[config.mk]
export PLATFORM = ihp-sg13g2
export DESIGN_NAME = seg_scan_capture
export DESIGN_NICKNAME = d
export VERILOG_FILES = /design/src/rtl/seg_pkg.sv /design/src/rtl/seg_scan_capture_seg_to_digit.sv /design/src/rtl/seg_scan_capture.sv
export SDC_FILE = /design/constraint.sdc
export NUM_CORES = 1
export LEC_CHECK = 0
export ABC_AREA = 1
export BUFFER_PORTS_ARGS = -buffer_cell sg13g2_buf_2
export CAP_MARGIN = 20
export CORE_AREA = 25 25 185 188
export CTS_BUF_LIST = sg13g2_buf_2 sg13g2_buf_4 sg13g2_buf_8
export CTS_CLUSTER_DIAMETER = 50
export DETAILED_ROUTE_END_ITERATION = 16
export DIE_AREA = 0 0 210 213
export PLACE_DENSITY_LB_ADDON = 0.3
export SLEW_MARGIN = 20
export SYNTH_ARGS = -nofsm -noshare
export SYNTH_HDL_FRONTEND = slang
export SYNTH_HIERARCHICAL = 1
export SYNTH_SLANG_ARGS = --single-unit
[constraint.sdc]
create_clock -name clk -period 4.5 [get_ports clk]
set_clock_uncertainty 0.1 [all_clocks]
set_input_delay 0.675 -clock clk [delete_from_list [all_inputs] [get_ports clk]]
set_output_delay 0.675 -clock clk [all_outputs]
set_load 0.01 [all_outputs]
[src/rtl/seg_pkg.sv]
// Shared definitions for the 7-segment scan capture path: segment patterns,
// recovered digit type and capture FSM states.
package seg_pkg;

    // Active-high segment patterns, bit7..bit0 = A,B,C,D,E,F,G,DP.
    localparam int         DP_BIT    = 0;
    localparam logic [7:0] SEG_0     = 8'hFC;
    localparam logic [7:0] SEG_1     = 8'h60;
    localparam logic [7:0] SEG_2     = 8'hDA;
    localparam logic [7:0] SEG_3     = 8'hF2;
    localparam logic [7:0] SEG_4     = 8'h66;
    localparam logic [7:0] SEG_5     = 8'hB6;
    localparam logic [7:0] SEG_6     = 8'hBE;
    localparam logic [7:0] SEG_7     = 8'hE0;
    localparam logic [7:0] SEG_8     = 8'hFE;
    localparam logic [7:0] SEG_9     = 8'hF6;
    localparam logic [7:0] SEG_A     = 8'hEE;
    localparam logic [7:0] SEG_B     = 8'h3E;
    localparam logic [7:0] SEG_C     = 8'h9C;
    localparam logic [7:0] SEG_D     = 8'h7A;
    localparam logic [7:0] SEG_E     = 8'h9E;
    localparam logic [7:0] SEG_F     = 8'h8E;
    localparam logic [7:0] SEG_DASH  = 8'h02;
    localparam logic [7:0] SEG_BLANK = 8'h00;

    typedef logic [4:0] digit_t;

    typedef enum logic [1:0] {
        ST_IDLE,
        ST_SETTLE,
        ST_HOLD
    } state_t;

    function automatic logic [7:0] seg_pattern(input logic [3:0] n);
        case (n)
            4'h0:    return SEG_0;
            4'h1:    return SEG_1;
            4'h2:    return SEG_2;
            4'h3:    return SEG_3;
            4'h4:    return SEG_4;
            4'h5:    return SEG_5;
            4'h6:    return SEG_6;
            4'h7:    return SEG_7;
            4'h8:    return SEG_8;
            4'h9:    return SEG_9;
            4'hA:    return SEG_A;
            4'hB:    return SEG_B;
            4'hC:    return SEG_C;
            4'hD:    return SEG_D;
            4'hE:    return SEG_E;
            default: return SEG_F;
        endcase
    endfunction

endpackage

[src/rtl/seg_scan_capture_seg_to_digit.sv]
// Inverse of the digit decoder: active-low segment pattern to signed 5-bit
// value, with flags for blank and unrecognised patterns.
module seg_to_digit
    import seg_pkg::*;
(
    input  logic [7:0] seg_n,
    output digit_t     value,
    output logic       err,
    output logic       blank
);

    logic [7:0] pat;
    logic [7:0] pat_nodp;
    logic       hit;
    logic [3:0] mag;

    // NOTE: every output of a combinational block gets a default first, so
    // no path through the block can leave a value unassigned (latch).
    always_comb begin
        pat              = ~seg_n;
        pat_nodp         = pat;
        pat_nodp[DP_BIT] = 1'b0;
        value            = '0;
        err              = 1'b0;
        blank            = 1'b0;
        hit              = 1'b0;
        mag              = '0;
        for (int n = 0; n < 16; n++) begin
            if (pat_nodp == seg_pattern(4'(n))) begin
                hit = 1'b1;
                mag = 4'(n);
            end
        end
        if (pat == SEG_BLANK) begin
            blank = 1'b1;
        end else if (!hit) begin
            err = 1'b1;
        end else if (!pat[DP_BIT]) begin
            value = {1'b0, mag};
        end else if (mag == 4'd0) begin
            value = 5'b10000;   // "-0" is the only encoding of -16
        end else begin
            value = -{1'b0, mag};
        end
    end

endmodule

[src/rtl/seg_scan_capture.sv]
// Samples a multiplexed active-low 7-segment bus, debounces each digit
// position and delivers one frame per complete scan over valid/ready.
module seg_scan_capture
    import seg_pkg::*;
#(
    parameter int DIGITS        = 4,
    parameter int STABLE_CYCLES = 8
) (
    input  logic                clk,
    input  logic                rst,
    input  logic [7:0]          seg_n,
    input  logic [DIGITS-1:0]   dig_n,
    output logic [5*DIGITS-1:0] frame_value,
    output logic [DIGITS-1:0]   frame_err,
    output logic [DIGITS-1:0]   frame_blank,
    output logic                frame_valid,
    input  logic                frame_ready,
    output logic                overrun
);

    localparam int               IDX_W    = (DIGITS > 1) ? $clog2(DIGITS) : 1;
    localparam logic [IDX_W-1:0] LAST_IDX = IDX_W'(DIGITS - 1);
    localparam logic [7:0]       STABLE   = 8'(STABLE_CYCLES);

    logic [7:0]        seg_q;
    logic [DIGITS-1:0] dig_q;
    logic [DIGITS-1:0] sel;
    logic              onehot;
    logic [IDX_W-1:0]  sel_idx;

    state_t            state_q, state_d;
    logic [DIGITS-1:0] dig_lat_q, dig_lat_d;
    logic [IDX_W-1:0]  idx_q, idx_d;
    logic [7:0]        pat_q, pat_d;
    logic [7:0]        count_q, count_d;
    logic              capture;

    digit_t [DIGITS-1:0] slot_val_q, slot_val_d;
    logic [DIGITS-1:0]   slot_err_q, slot_err_d;
    logic [DIGITS-1:0]   slot_blank_q, slot_blank_d;
    logic [DIGITS-1:0]   mask_q, mask_cap;
    logic                last_cap, complete, load;

    digit_t dec_val;
    logic   dec_err, dec_blank;

    seg_to_digit u_dec (
        .seg_n (pat_q),
        .value (dec_val),
        .err   (dec_err),
        .blank (dec_blank)
    );

    always_comb begin
        sel     = ~dig_q;
        onehot  = (sel != '0) && ((sel & (sel - DIGITS'(1))) == '0);
        sel_idx = '0;
        for (int i = 0; i < DIGITS; i++) begin
            if (sel[i]) sel_idx = IDX_W'(i);
        end
    end

    always_comb begin
        state_d   = state_q;
        dig_lat_d = dig_lat_q;
        idx_d     = idx_q;
        pat_d     = pat_q;
        count_d   = count_q;
        capture   = 1'b0;
        if (state_q == ST_SETTLE) begin
            if (dig_q == dig_lat_q && seg_q == pat_q) begin
                count_d = count_q + 8'd1;
                if (count_d == STABLE) begin
                    capture = 1'b1;
                    state_d = ST_HOLD;
                end
            end else begin
                dig_lat_d = dig_q;
                idx_d     = sel_idx;
                pat_d     = seg_q;
                count_d   = 8'd1;
                if (!onehot) state_d = ST_IDLE;
            end
        end else if (state_q == ST_IDLE || dig_q != dig_lat_q) begin
            // HOLD only releases on a strobe change, then acts exactly like IDLE.
            if (onehot) begin
                dig_lat_d = dig_q;
                idx_d     = sel_idx;
                pat_d     = seg_q;
                count_d   = 8'd1;
                state_d   = ST_SETTLE;
            end else begin
                state_d   = ST_IDLE;
            end
        end
    end

    always_comb begin
        slot_val_d   = slot_val_q;
        slot_err_d   = slot_err_q;
        slot_blank_d = slot_blank_q;
        mask_cap     = mask_q;
        if (capture) begin
            slot_val_d[idx_q]   = dec_val;
            slot_err_d[idx_q]   = dec_err;
            slot_blank_d[idx_q] = dec_blank;
            mask_cap[idx_q]     = 1'b1;
        end
        last_cap = capture && (idx_q == LAST_IDX);
        complete = last_cap && (&mask_cap);
        load     = complete && (!frame_valid || frame_ready);
    end

    // NOTE: sequential state uses non-blocking assignments only, so every
    // register samples pre-edge values regardless of statement order.
    always_ff @(posedge clk) begin
        if (rst) begin
            seg_q        <= 8'hFF;
            dig_q        <= '1;
            state_q      <= ST_IDLE;
            dig_lat_q    <= '1;
            idx_q        <= '0;
            pat_q        <= 8'hFF;
            count_q      <= '0;
            // NOTE: the slot store is a few flops, not a RAM, so clearing it
            // on reset is cheap and keeps stale digits out of the next frame.
            slot_val_q   <= '0;
            slot_err_q   <= '0;
            slot_blank_q <= '0;
            mask_q       <= '0;
            frame_value  <= '0;
            frame_err    <= '0;
            frame_blank  <= '0;
            frame_valid  <= 1'b0;
            overrun      <= 1'b0;
        end else begin
            seg_q        <= seg_n;
            dig_q        <= dig_n;
            state_q      <= state_d;
            dig_lat_q    <= dig_lat_d;
            idx_q        <= idx_d;
            pat_q        <= pat_d;
            count_q      <= count_d;
            slot_val_q   <= slot_val_d;
            slot_err_q   <= slot_err_d;
            slot_blank_q <= slot_blank_d;
            mask_q       <= last_cap ? '0 : mask_cap;
            overrun      <= complete && frame_valid && !frame_ready;
            if (load) begin
                frame_value <= slot_val_d;
                frame_err   <= slot_err_d;
                frame_blank <= slot_blank_d;
                frame_valid <= 1'b1;
            end else if (frame_ready) begin
                frame_valid <= 1'b0;
            end
        end
    end

endmodule
==> metrics.txt, run 1 <==
outcome=complete, but fails checks; failing checks=max-fanout violations; mapped cell area=9270 um2; post-route minimum period=2.20 ns; Post-route DRC=0; num rows=42; pwr dens=169 nW/um2; Metal4 routed WL=126 um; worst reg2reg path depth=13; WS Path Type=reg -> reg; Worst EP arrival=2.21 ns; Initial DRT Pass Iterations=4; Max-Cap Viols=0; CP cell instances=xnor2_1, nand2_1, nor2_1, nand3_1, nor3_2, nand4_1, nor2_2, nand2_1, buf_1, buf_1, buf_1, nand2b_1, nor2b_1; Commonest cells post-synth=nand2_1 (127), dfrbpq_1 (97), nor2_1 (76), inv_1 (70), nand2b_1 (43); Core Area=25300 um2; Die Height=213 um; Slowest-stage cell, CP=dfrbpq_1; VDD IR max=5210 uV; Total Power=1.83 mW; top cell type's share of synthesized area=0.513; Seq cells post-synth=97; hpwl dp=12.1 mm; Max Transition Viols Final=0; Clock Latency Late Sink=0.24 ns; CP Data Required Time=4.51 ns; GRT Total Usage=0.0489; Worst setup startpoint=pat_q[7]$_SDFFE_PP1P_; root buf cell=buf_8; worst r2r dst=frame_blank[3]$_SDFFE_PP0P_; Routed Antenna Nets=0; grt ovf=0; Peak Freq=0.455 GHz; Static Leak=932 nW; Clock transition at path regs=0.03 ns; max-fanout violation count=1; fin nets=821; synth unique cells=26; die area=44700 um2; CP max stage delay=0.27 ns; Via Count=4105; Final Hold Viols=0; Die Wd=210 um; area leader, netlist=dfrbpq_1; # H-tree levels=4; worst path bufs/invs=3; global-route wire length before repair=25.5 mm; most frequent cell after synthesis=nand2_1; reg-to-reg slack, setup=2.30 ns; Hold Path Class=reg -> reg; Fill cells=1639; starting density of the core=0.366; Final Setup Violations=0; Top Metal Used=Metal4; RR Startpoint=pat_q[7]$_SDFFE_PP1P_; sequential area share after synthesis=0.513; normalized max-slew margin=0.849; TNS Setup=0 ns; Avg WL per Cell=19.0 um; Multi-input gate area=3810 um2; largest net degree at the start of global routing=17; dominant synthesized flop cell=dfrbpq_1; cts hold-fix bufs=0; final wirelength=15.5 mm; RSZ-0062 raised after global routing=false; Worst Tran Pin Value=0.378 ns; CTS tree=built; top post-synthesis cells by area=dfrbpq_1 (51%), nand2_1 (9.9%), nor2_1 (6.0%); most used cell, CP=buf_1; sequential cell area=4750 um2; Core Util, Final=0.429; Bufs on Longest Clock Path=2; Setup Fix Bufs, Post-CTS=0; cell count along the critical path=13; Metal2 wire length=8.27 mm; Detailed Route Iter0 Violations=173; vias per inst=5.01; Avg Inst Size Synth=14.5 um2; endpoint type of the worst setup path=flip-flop; routability congestion estimate=0.492; # Taps=0; Crit path max-delay family=simple AND/OR/NAND/NOR gates; initial antenna violation count=0; Setup crit start kind=flip-flop; Mapped Cells=641; area delta synth->final=17.1%; Resized Gates After CTS=0; end of the critical path=frame_blank[3]$_SDFFE_PP0P_; io pins=45; crit path max fanout=8; synth warn=4; Port Buffers=44; CTS Sinks=97; antenna cells=0; layout cell share with drive strength beyond 1=0.105; wire length on Metal3=7.15 mm; final worst-path cycle share=0.489; total CTS buffers=17; vias in the first global route=4227
[final cells by class]
cell class / instances / area share
sequential: 97 / 0.438
multi-input combinational: 435 / 0.351
tie: 97 / 0.0649
timing repair buffer: 85 / 0.0642
inverter: 73 / 0.0371
clock buffer: 17 / 0.0370
clock inverter: 15 / 0.00753
[cell families (layout without fill, tap and decap cells)]
group	count (synthesis)	count (layout)	synth area share
AND/OR/NAND/NOR	380	380	0.346
buffers and inverters	108	190	0.0754
AO/OA/AOI/OAI	38	38	0.0384
XOR/XNOR	17	17	0.0266
other	1	97	0.000783
flip-flops	97	97	0.513
[flip-flops by register name, summed over array words and instances, names as in the netlist]
register	cells
count_q	8
slot_blank_q	4
idx_q	2
frame_err	4
seg_q	8
slot_err_q	4
state_q	2
frame_valid	1
slot_val_q	20
dig_q	4
frame_value	20
frame_blank	4
dig_lat_q	4
overrun	1
mask_q	3
pat_q	8
[power by group]
group	total, mW	internal, mW	switching, mW
Clock	0.512	0.286	0.226
Sequential	1.20	1.18	0.0177
Combinational	0.121	0.0397	0.0813
Total	1.83	1.50	0.325
[through the flow]
| step | hold WS (ns) | instances | cell area, um2 | setup slack [ns] |
|---|---|---|---|---|
| floorplan | 0.167 | 737 | 9960 | 2.92 |
| global placement | 0.180 | 787 | 10400 | 2.44 |
| detailed placement | 0.181 | 787 | 10400 | 2.32 |
| CTS | 0.191 | 819 | 10800 | 2.30 |
| global route | 0.218 | 819 | 10800 | 2.05 |
| finish | 0.194 | 819 | 10800 | 2.30 |
[worst min path at each step]
stage / from / endpoint / slack (ns) / depth (start not counted)
after global routing: count_q[1]$_SDFFE_PP0P_ / count_q[1]$_SDFFE_PP0P_ / 0.22 / 2
after CTS: mask_q[0]$_SDFF_PP0_ / mask_q[0]$_SDFF_PP0_ / 0.19 / 2
after floorplan: mask_q[0]$_SDFF_PP0_ / mask_q[0]$_SDFF_PP0_ / 0.17 / 2
after detailed placement: mask_q[0]$_SDFF_PP0_ / mask_q[0]$_SDFF_PP0_ / 0.18 / 2
after global placement: mask_q[0]$_SDFF_PP0_ / mask_q[0]$_SDFF_PP0_ / 0.18 / 2
final: mask_q[0]$_SDFF_PP0_ / mask_q[0]$_SDFF_PP0_ / 0.19 / 2
[layout by cell type (no fill, tap or decap)]
cell type,synthesis,layout
nand2_1,127,127
dfrbpq_1,97,97
tiehi,1,97
inv_1,70,85
nor2_1,76,76
buf_2,3,44
nand2b_1,43,43
nand3_1,41,41
buf_1,27,41
nand4_1,33,33
nor2b_1,29,29
a21oi_1,20,20
xnor2_1,17,17
buf_8,0,17
o21ai_1,15,15
nor2_2,12,12
nor3_1,8,8
nand2_2,5,5
inv_2,3,3
nor3_2,2,2
nand3b_1,2,2
nor2b_2,1,1
a22oi_1,1,1
a21o_1,1,1
a21oi_2,1,1
nor4_2,1,1
[worst register-to-register path: cells and delay by family, from the launching register on]
family        cells  stage delay, ns
flops             1            0.27
buf+inv           3            0.51
xor+xnor          1            0.13
simple gates      9            1.09
[metal layers]
metal	global-route usage	up-vias
Metal5	0	-
Metal4	0	0
Metal3	0.0816	33
Metal2	0.118	1743
Metal1	-	2329
Power figures use the tool's default switching activity.
==> run 2: changes to the inputs <==
==> constraint.sdc (replaced) <==
create_clock -name clk -period 1.78 [get_ports clk]
set_clock_uncertainty 0.1 [all_clocks]
set_input_delay 0.267 -clock clk [delete_from_list [all_inputs] [get_ports clk]]
set_output_delay 0.267 -clock clk [all_outputs]
set_load 0.01 [all_outputs]
==> metrics.txt, run 2 (same netlist as run 1, synthesis figures left out) <==
hpwl dp=12.5 mm; CTS tree=built; Die Height=213 um; placed insts=813; Metal4 routed WL=330 um; Clock transition at path regs=0.03 ns; Multi-input gate area=3900 um2; worst r2r dst=frame_value[11]$_SDFFE_PP0P_; fin nets=875; num rows=42; Initial DRT Pass Iterations=4; pwr dens=403 nW/um2; layout cell share with drive strength beyond 1=0.174; GRT Total Usage=0.0505; end of the critical path=frame_value[11]$_SDFFE_PP0P_; max-fanout violation count=1; final worst-path cycle share=0.935; die area=44700 um2; vias in the first global route=4382; RSZ-0062 raised after global routing=true; largest net degree at the start of global routing=17; starting density of the core=0.366; Final Hold Viols=0; normalized max-slew margin=0.919; post-route minimum period=1.66 ns; # H-tree levels=4; initial antenna violation count=0; Avg WL per Cell=18.5 um; grt ovf=0; area delta synth->final=24.9%; Setup crit start kind=flip-flop; wire length on Metal3=7.24 mm; non-filler cells in the finished layout=873; commonest non-fill, non-tap cell in the layout=nand2_1; Worst setup startpoint=pat_q[5]$_SDFFE_PP1P_; dpl ws=0.00948 ns; crit path max fanout=6; Port Buffers=44; Fill cells=1607; Worst Tran Pin Value=0.203 ns; min-delay src=seg_n[0]; Setup WS post-layout=0.116 ns; most frequent cells in the layout=nand2_1 (111), tiehi (97), dfrbpq_1 (87), inv_1 (81), nor2_1 (70); reg-to-reg slack, setup=0.12 ns; vias per inst=4.93; sequential cell area=4770 um2; CP Data Required Time=1.80 ns; Top Registers=frame_value x20, slot_val_q x20; VDD IR max=7410 uV; final wirelength=16.2 mm; WS Path Type=reg -> reg; RR Startpoint=pat_q[5]$_SDFFE_PP1P_; Slowest-stage cell, CP=dfrbpq_2; failing checks=max-fanout violations; Metal2 wire length=8.55 mm; Core Util, Final=0.458; Post-route DRC=0; Worst EP arrival=1.68 ns; routability congestion estimate=0.488; io pins=45; Via Count=4305; antenna cells=0; Clock Latency Late Sink=0.23 ns; global-route wire length before repair=26.3 mm; root buf cell=buf_8; Hold Path Class=in -> reg; Max Transition Viols Final=0; Core Area=25300 um2; worst reg2reg path depth=14; Bufs on Longest Clock Path=2; final hold slack=0.0894 ns; # Taps=0; CP cell instances=xnor2_1, nand2_1, nor2_2, nand3_1, nor3_2, buf_2, nand3_1, buf_2, buf_2, nand2_1, nand2_2, nand3_1, nand2_1, nor2b_1; Crit path max-delay family=simple AND/OR/NAND/NOR gates; Routed Antenna Nets=0; CTS Sinks=97; Final Setup Violations=0; CP max stage delay=0.21 ns; total CTS buffers=17; Static Leak=900 nW; worst path bufs/invs=3; cell count along the critical path=14; Detailed Route Iter0 Violations=213; Max-Cap Viols=0; Total Power=4.67 mW; endpoint type of the worst setup path=flip-flop; Die Wd=210 um; outcome=complete, but fails checks; Peak Freq=0.601 GHz
## run 2: cell types whose count changed in the layout (fill, tap and decap cells not counted), sizes merged
cell / previous run / this run
buf: 102 / 156
## run 2: report_power, final
part | internal [mW] | switching, mW
sequential | 2.98 | 0.0291
clock | 0.722 | 0.562
combinational | 0.131 | 0.238
total | 3.84 | 0.830
## run 2: worst min-delay path by stage
| stage | endpoint | slack [ns] | depth (start not counted) |
|---|---|---|---|
| after floorplan | mask_q[0]$_SDFF_PP0_ | 0.17 | 2 |
| after global placement | count_q[1]$_SDFFE_PP0P_ | 0.18 | 2 |
| after detailed placement | count_q[1]$_SDFFE_PP0P_ | 0.18 | 2 |
| after CTS | seg_q[1]$_SDFF_PP1_ | 0.07 | 2 |
| after global routing | dig_q[1]$_SDFF_PP1_ | 0.06 | 2 |
| final | seg_q[0]$_SDFF_PP1_ | 0.09 | 2 |
## run 2: timing repair
item	CTS	global route
gates resized for setup	1	58
setup buffers	0	28
pin swaps	3	30
endpoints found under the setup margin	4	47
cloned	0	0
hold buffers	0	0
## run 2: final cells by class
cell class,instances,area share
Clock inverter,15,0.00705
Multi-Input combinational cell,435,0.337
Clock buffer,17,0.0346
Sequential cell,97,0.412
Tie cell,97,0.0608
Inverter,73,0.0354
Timing Repair Buffer,139,0.113
## run 2: per-layer routing
layer   vias up  part of all wire  global-route usage
Metal2     1786              0.53               0.125
Metal1     2444                 -                   -
Metal4        6             0.020            0.000490
Metal3       69              0.45              0.0816
Metal5        -            0.0015                   0
## run 2: through the flow
stage	TNS, ns	cell area, um2
floorplan	0	9960
global placement	0	10700
detailed placement	0	10700
CTS	0	11100
global route	-0.216	11600
finish	0	11600
==> run 3: changes to the inputs <==
--- a/config.mk
+++ b/config.mk
@@ -6,13 +6,13 @@
 export NUM_CORES = 1
 export LEC_CHECK = 0
 export ABC_AREA = 1
-export BUFFER_PORTS_ARGS = -buffer_cell sg13g2_buf_2
 export CAP_MARGIN = 20
 export CORE_AREA = 25 25 185 188
 export CTS_BUF_LIST = sg13g2_buf_2 sg13g2_buf_4 sg13g2_buf_8
 export CTS_CLUSTER_DIAMETER = 50
 export DETAILED_ROUTE_END_ITERATION = 16
 export DIE_AREA = 0 0 210 213
+export DONT_BUFFER_PORTS = 1
 export PLACE_DENSITY_LB_ADDON = 0.3
 export SLEW_MARGIN = 20
 export SYNTH_ARGS = -nofsm -noshare
==> metrics.txt, run 3 (same netlist as run 1, synthesis figures left out) <==
VDD IR max=7180 uV; Static Leak=936 nW; RSZ-0062 raised after global routing=true; vias per inst=5.25; worst r2r dst=frame_value[1]$_SDFFE_PP0P_; Max-Cap Viols=0; crit path max fanout=6; DP Area=10100 um2; Routed Antenna Nets=0; # H-tree levels=4; reg-to-reg slack, setup=0.07 ns; Crit path max-delay family=simple AND/OR/NAND/NOR gates; post-route minimum period=1.71 ns; RR Startpoint=pat_q[5]$_SDFFE_PP1P_; Worst Hold End=slot_val_q[16]$_SDFF_PP0_; routability congestion estimate=0.487; Final Setup Violations=0; final hold slack=-0.00808 ns; Detailed Route Iter0 Violations=188; Clock Latency Late Sink=0.23 ns; CTS Sinks=97; starting density of the core=0.366; initial antenna violation count=0; total CTS buffers=17; endpoint type of the worst setup path=flip-flop; CP cell instances=xnor2_1, nand2_1, nor2_2, nand3_1, nor3_2, nand4_1, nor2_2, buf_4, buf_2, nand3_1, nand2_1, nor2b_1; # Taps=0; antenna cells=0; max-fanout violation count=1; io pins=45; failing checks=negative hold slack, max-fanout violations; normalized max-slew margin=0.909; CP Data Required Time=1.80 ns; final wirelength=16.7 mm; largest net degree at the start of global routing=43; non-filler cells in the finished layout=812; commonest non-fill, non-tap cell in the layout=nand2_1; most frequent cells in the layout=nand2_1 (120), tiehi (97), dfrbpq_1 (93), inv_1 (80), nor2_1 (70); worst reg2reg path depth=12; Top Registers=frame_value x20, slot_val_q x20; Worst EP arrival=1.73 ns; pwr dens=424 nW/um2; final worst-path cycle share=0.958; global-route wire length before repair=26.8 mm; CP max stage delay=0.22 ns; outcome=complete, but fails checks; Setup crit start kind=flip-flop; Clock transition at path regs=0.03 ns; Initial DRT Pass Iterations=4; layout cell share with drive strength beyond 1=0.113; Final Hold Viols=16; hold path depth=1; Fill cells=1595; vias in the first global route=4328; die area=44700 um2; Max Transition Viols Final=0; min-delay src=rst; area delta synth->final=18.6%; WS Path Type=reg -> reg; Post-route DRC=0; design area=11000 um2; root buf cell=buf_8; grt ovf=0; Die Wd=210 um; Core Area=25300 um2; Peak Freq=0.586 GHz; Die Height=213 um; Bufs on Longest Clock Path=2; Hold Path Class=in -> reg; placed insts=759; CTS tree=built; num rows=42; GRT Total Usage=0.0511; Slowest-stage cell, CP=dfrbpq_1; fin nets=814; hpwl dp=12.5 mm; Worst Tran Pin Value=0.227 ns; Avg WL per Cell=20.6 um; Via Count=4267; Port Buffers=0; worst path bufs/invs=2
## run 3: worst register-to-register path, stage by stage (launching register included)
cell,delay [ns]
dfrbpq_1,0.22
xnor2_1,0.11
nand2_1,0.07
nor2_2,0.07
nand3_1,0.13
nor3_2,0.18
nand4_1,0.17
nor2_2,0.10
buf_4,0.13
buf_2,0.10
nand3_1,0.11
nand2_1,0.06
nor2b_1,0.03
## run 3: how the worst max path moves through the flow
stage                                       start                      endpoint  slack (ns)  depth (start not counted)
final                       pat_q[5]$_SDFFE_PP1P_   frame_value[1]$_SDFFE_PP0P_        0.07                         12
after global placement    count_q[0]$_SDFFE_PP0P_  frame_value[17]$_SDFFE_PP0P_        0.08                         10
after global routing        pat_q[5]$_SDFFE_PP1P_   frame_value[1]$_SDFFE_PP0P_        -0.1                         12
after detailed placement    pat_q[1]$_SDFFE_PP1P_   frame_value[3]$_SDFFE_PP0P_        0.01                         16
after CTS                   pat_q[2]$_SDFFE_PP1P_  frame_value[12]$_SDFFE_PP0P_        0.01                         15
after floorplan             pat_q[7]$_SDFFE_PP1P_   frame_blank[0]$_SDFFE_PP0P_        0.20                         12
## run 3: power breakdown
part | internal [mW] | switching (mW)
sequential | 2.98 | 0.0298
clock | 0.722 | 0.572
combinational | 0.128 | 0.233
## run 3: area by class of cell
cell class / instances / area (um2) / area share
Timing Repair Buffer: 78 / 777 / 0.0707
Clock buffer: 17 / 401 / 0.0365
Clock inverter: 15 / 81.6 / 0.00743
Inverter: 73 / 412 / 0.0375
Sequential cell: 97 / 4760 / 0.433
Tie cell: 97 / 704 / 0.0640
Multi-Input combinational cell: 435 / 3860 / 0.351
## run 3: repair_timing
| action | in CTS | in global routing |
|---|---|---|
| pin swaps | 0 | 25 |
| hold buffers | 0 | 12 |
| setup endpoints to repair | 2 | 46 |
| setup buffers | 0 | 9 |
| resized for setup | 2 | 45 |
| endpoints found under the hold margin | 0 | 13 |
| gates cloned | 0 | 0 |
## run 3: per-stage QoR
stage	setup WS [ns]	total power, mW	TNS [ns]	util
finish	0.0746	4.66	0	0.434
global route	-0.0960	4.85	-2.31	0.434
CTS	0.0119	4.67	0	0.419
detailed placement	0.0128	3.35	0	0.399
global placement	0.0843	3.34	0	0.399
floorplan	0.204	3.27	0	-
## run 3: routing by layer
layer	global-route usage	vias up	wire length, um
Metal1	-	2320	-
Metal5	0	-	17
Metal3	0.0793	92	7240
Metal4	0.000981	2	557
Metal2	0.130	1853	8880
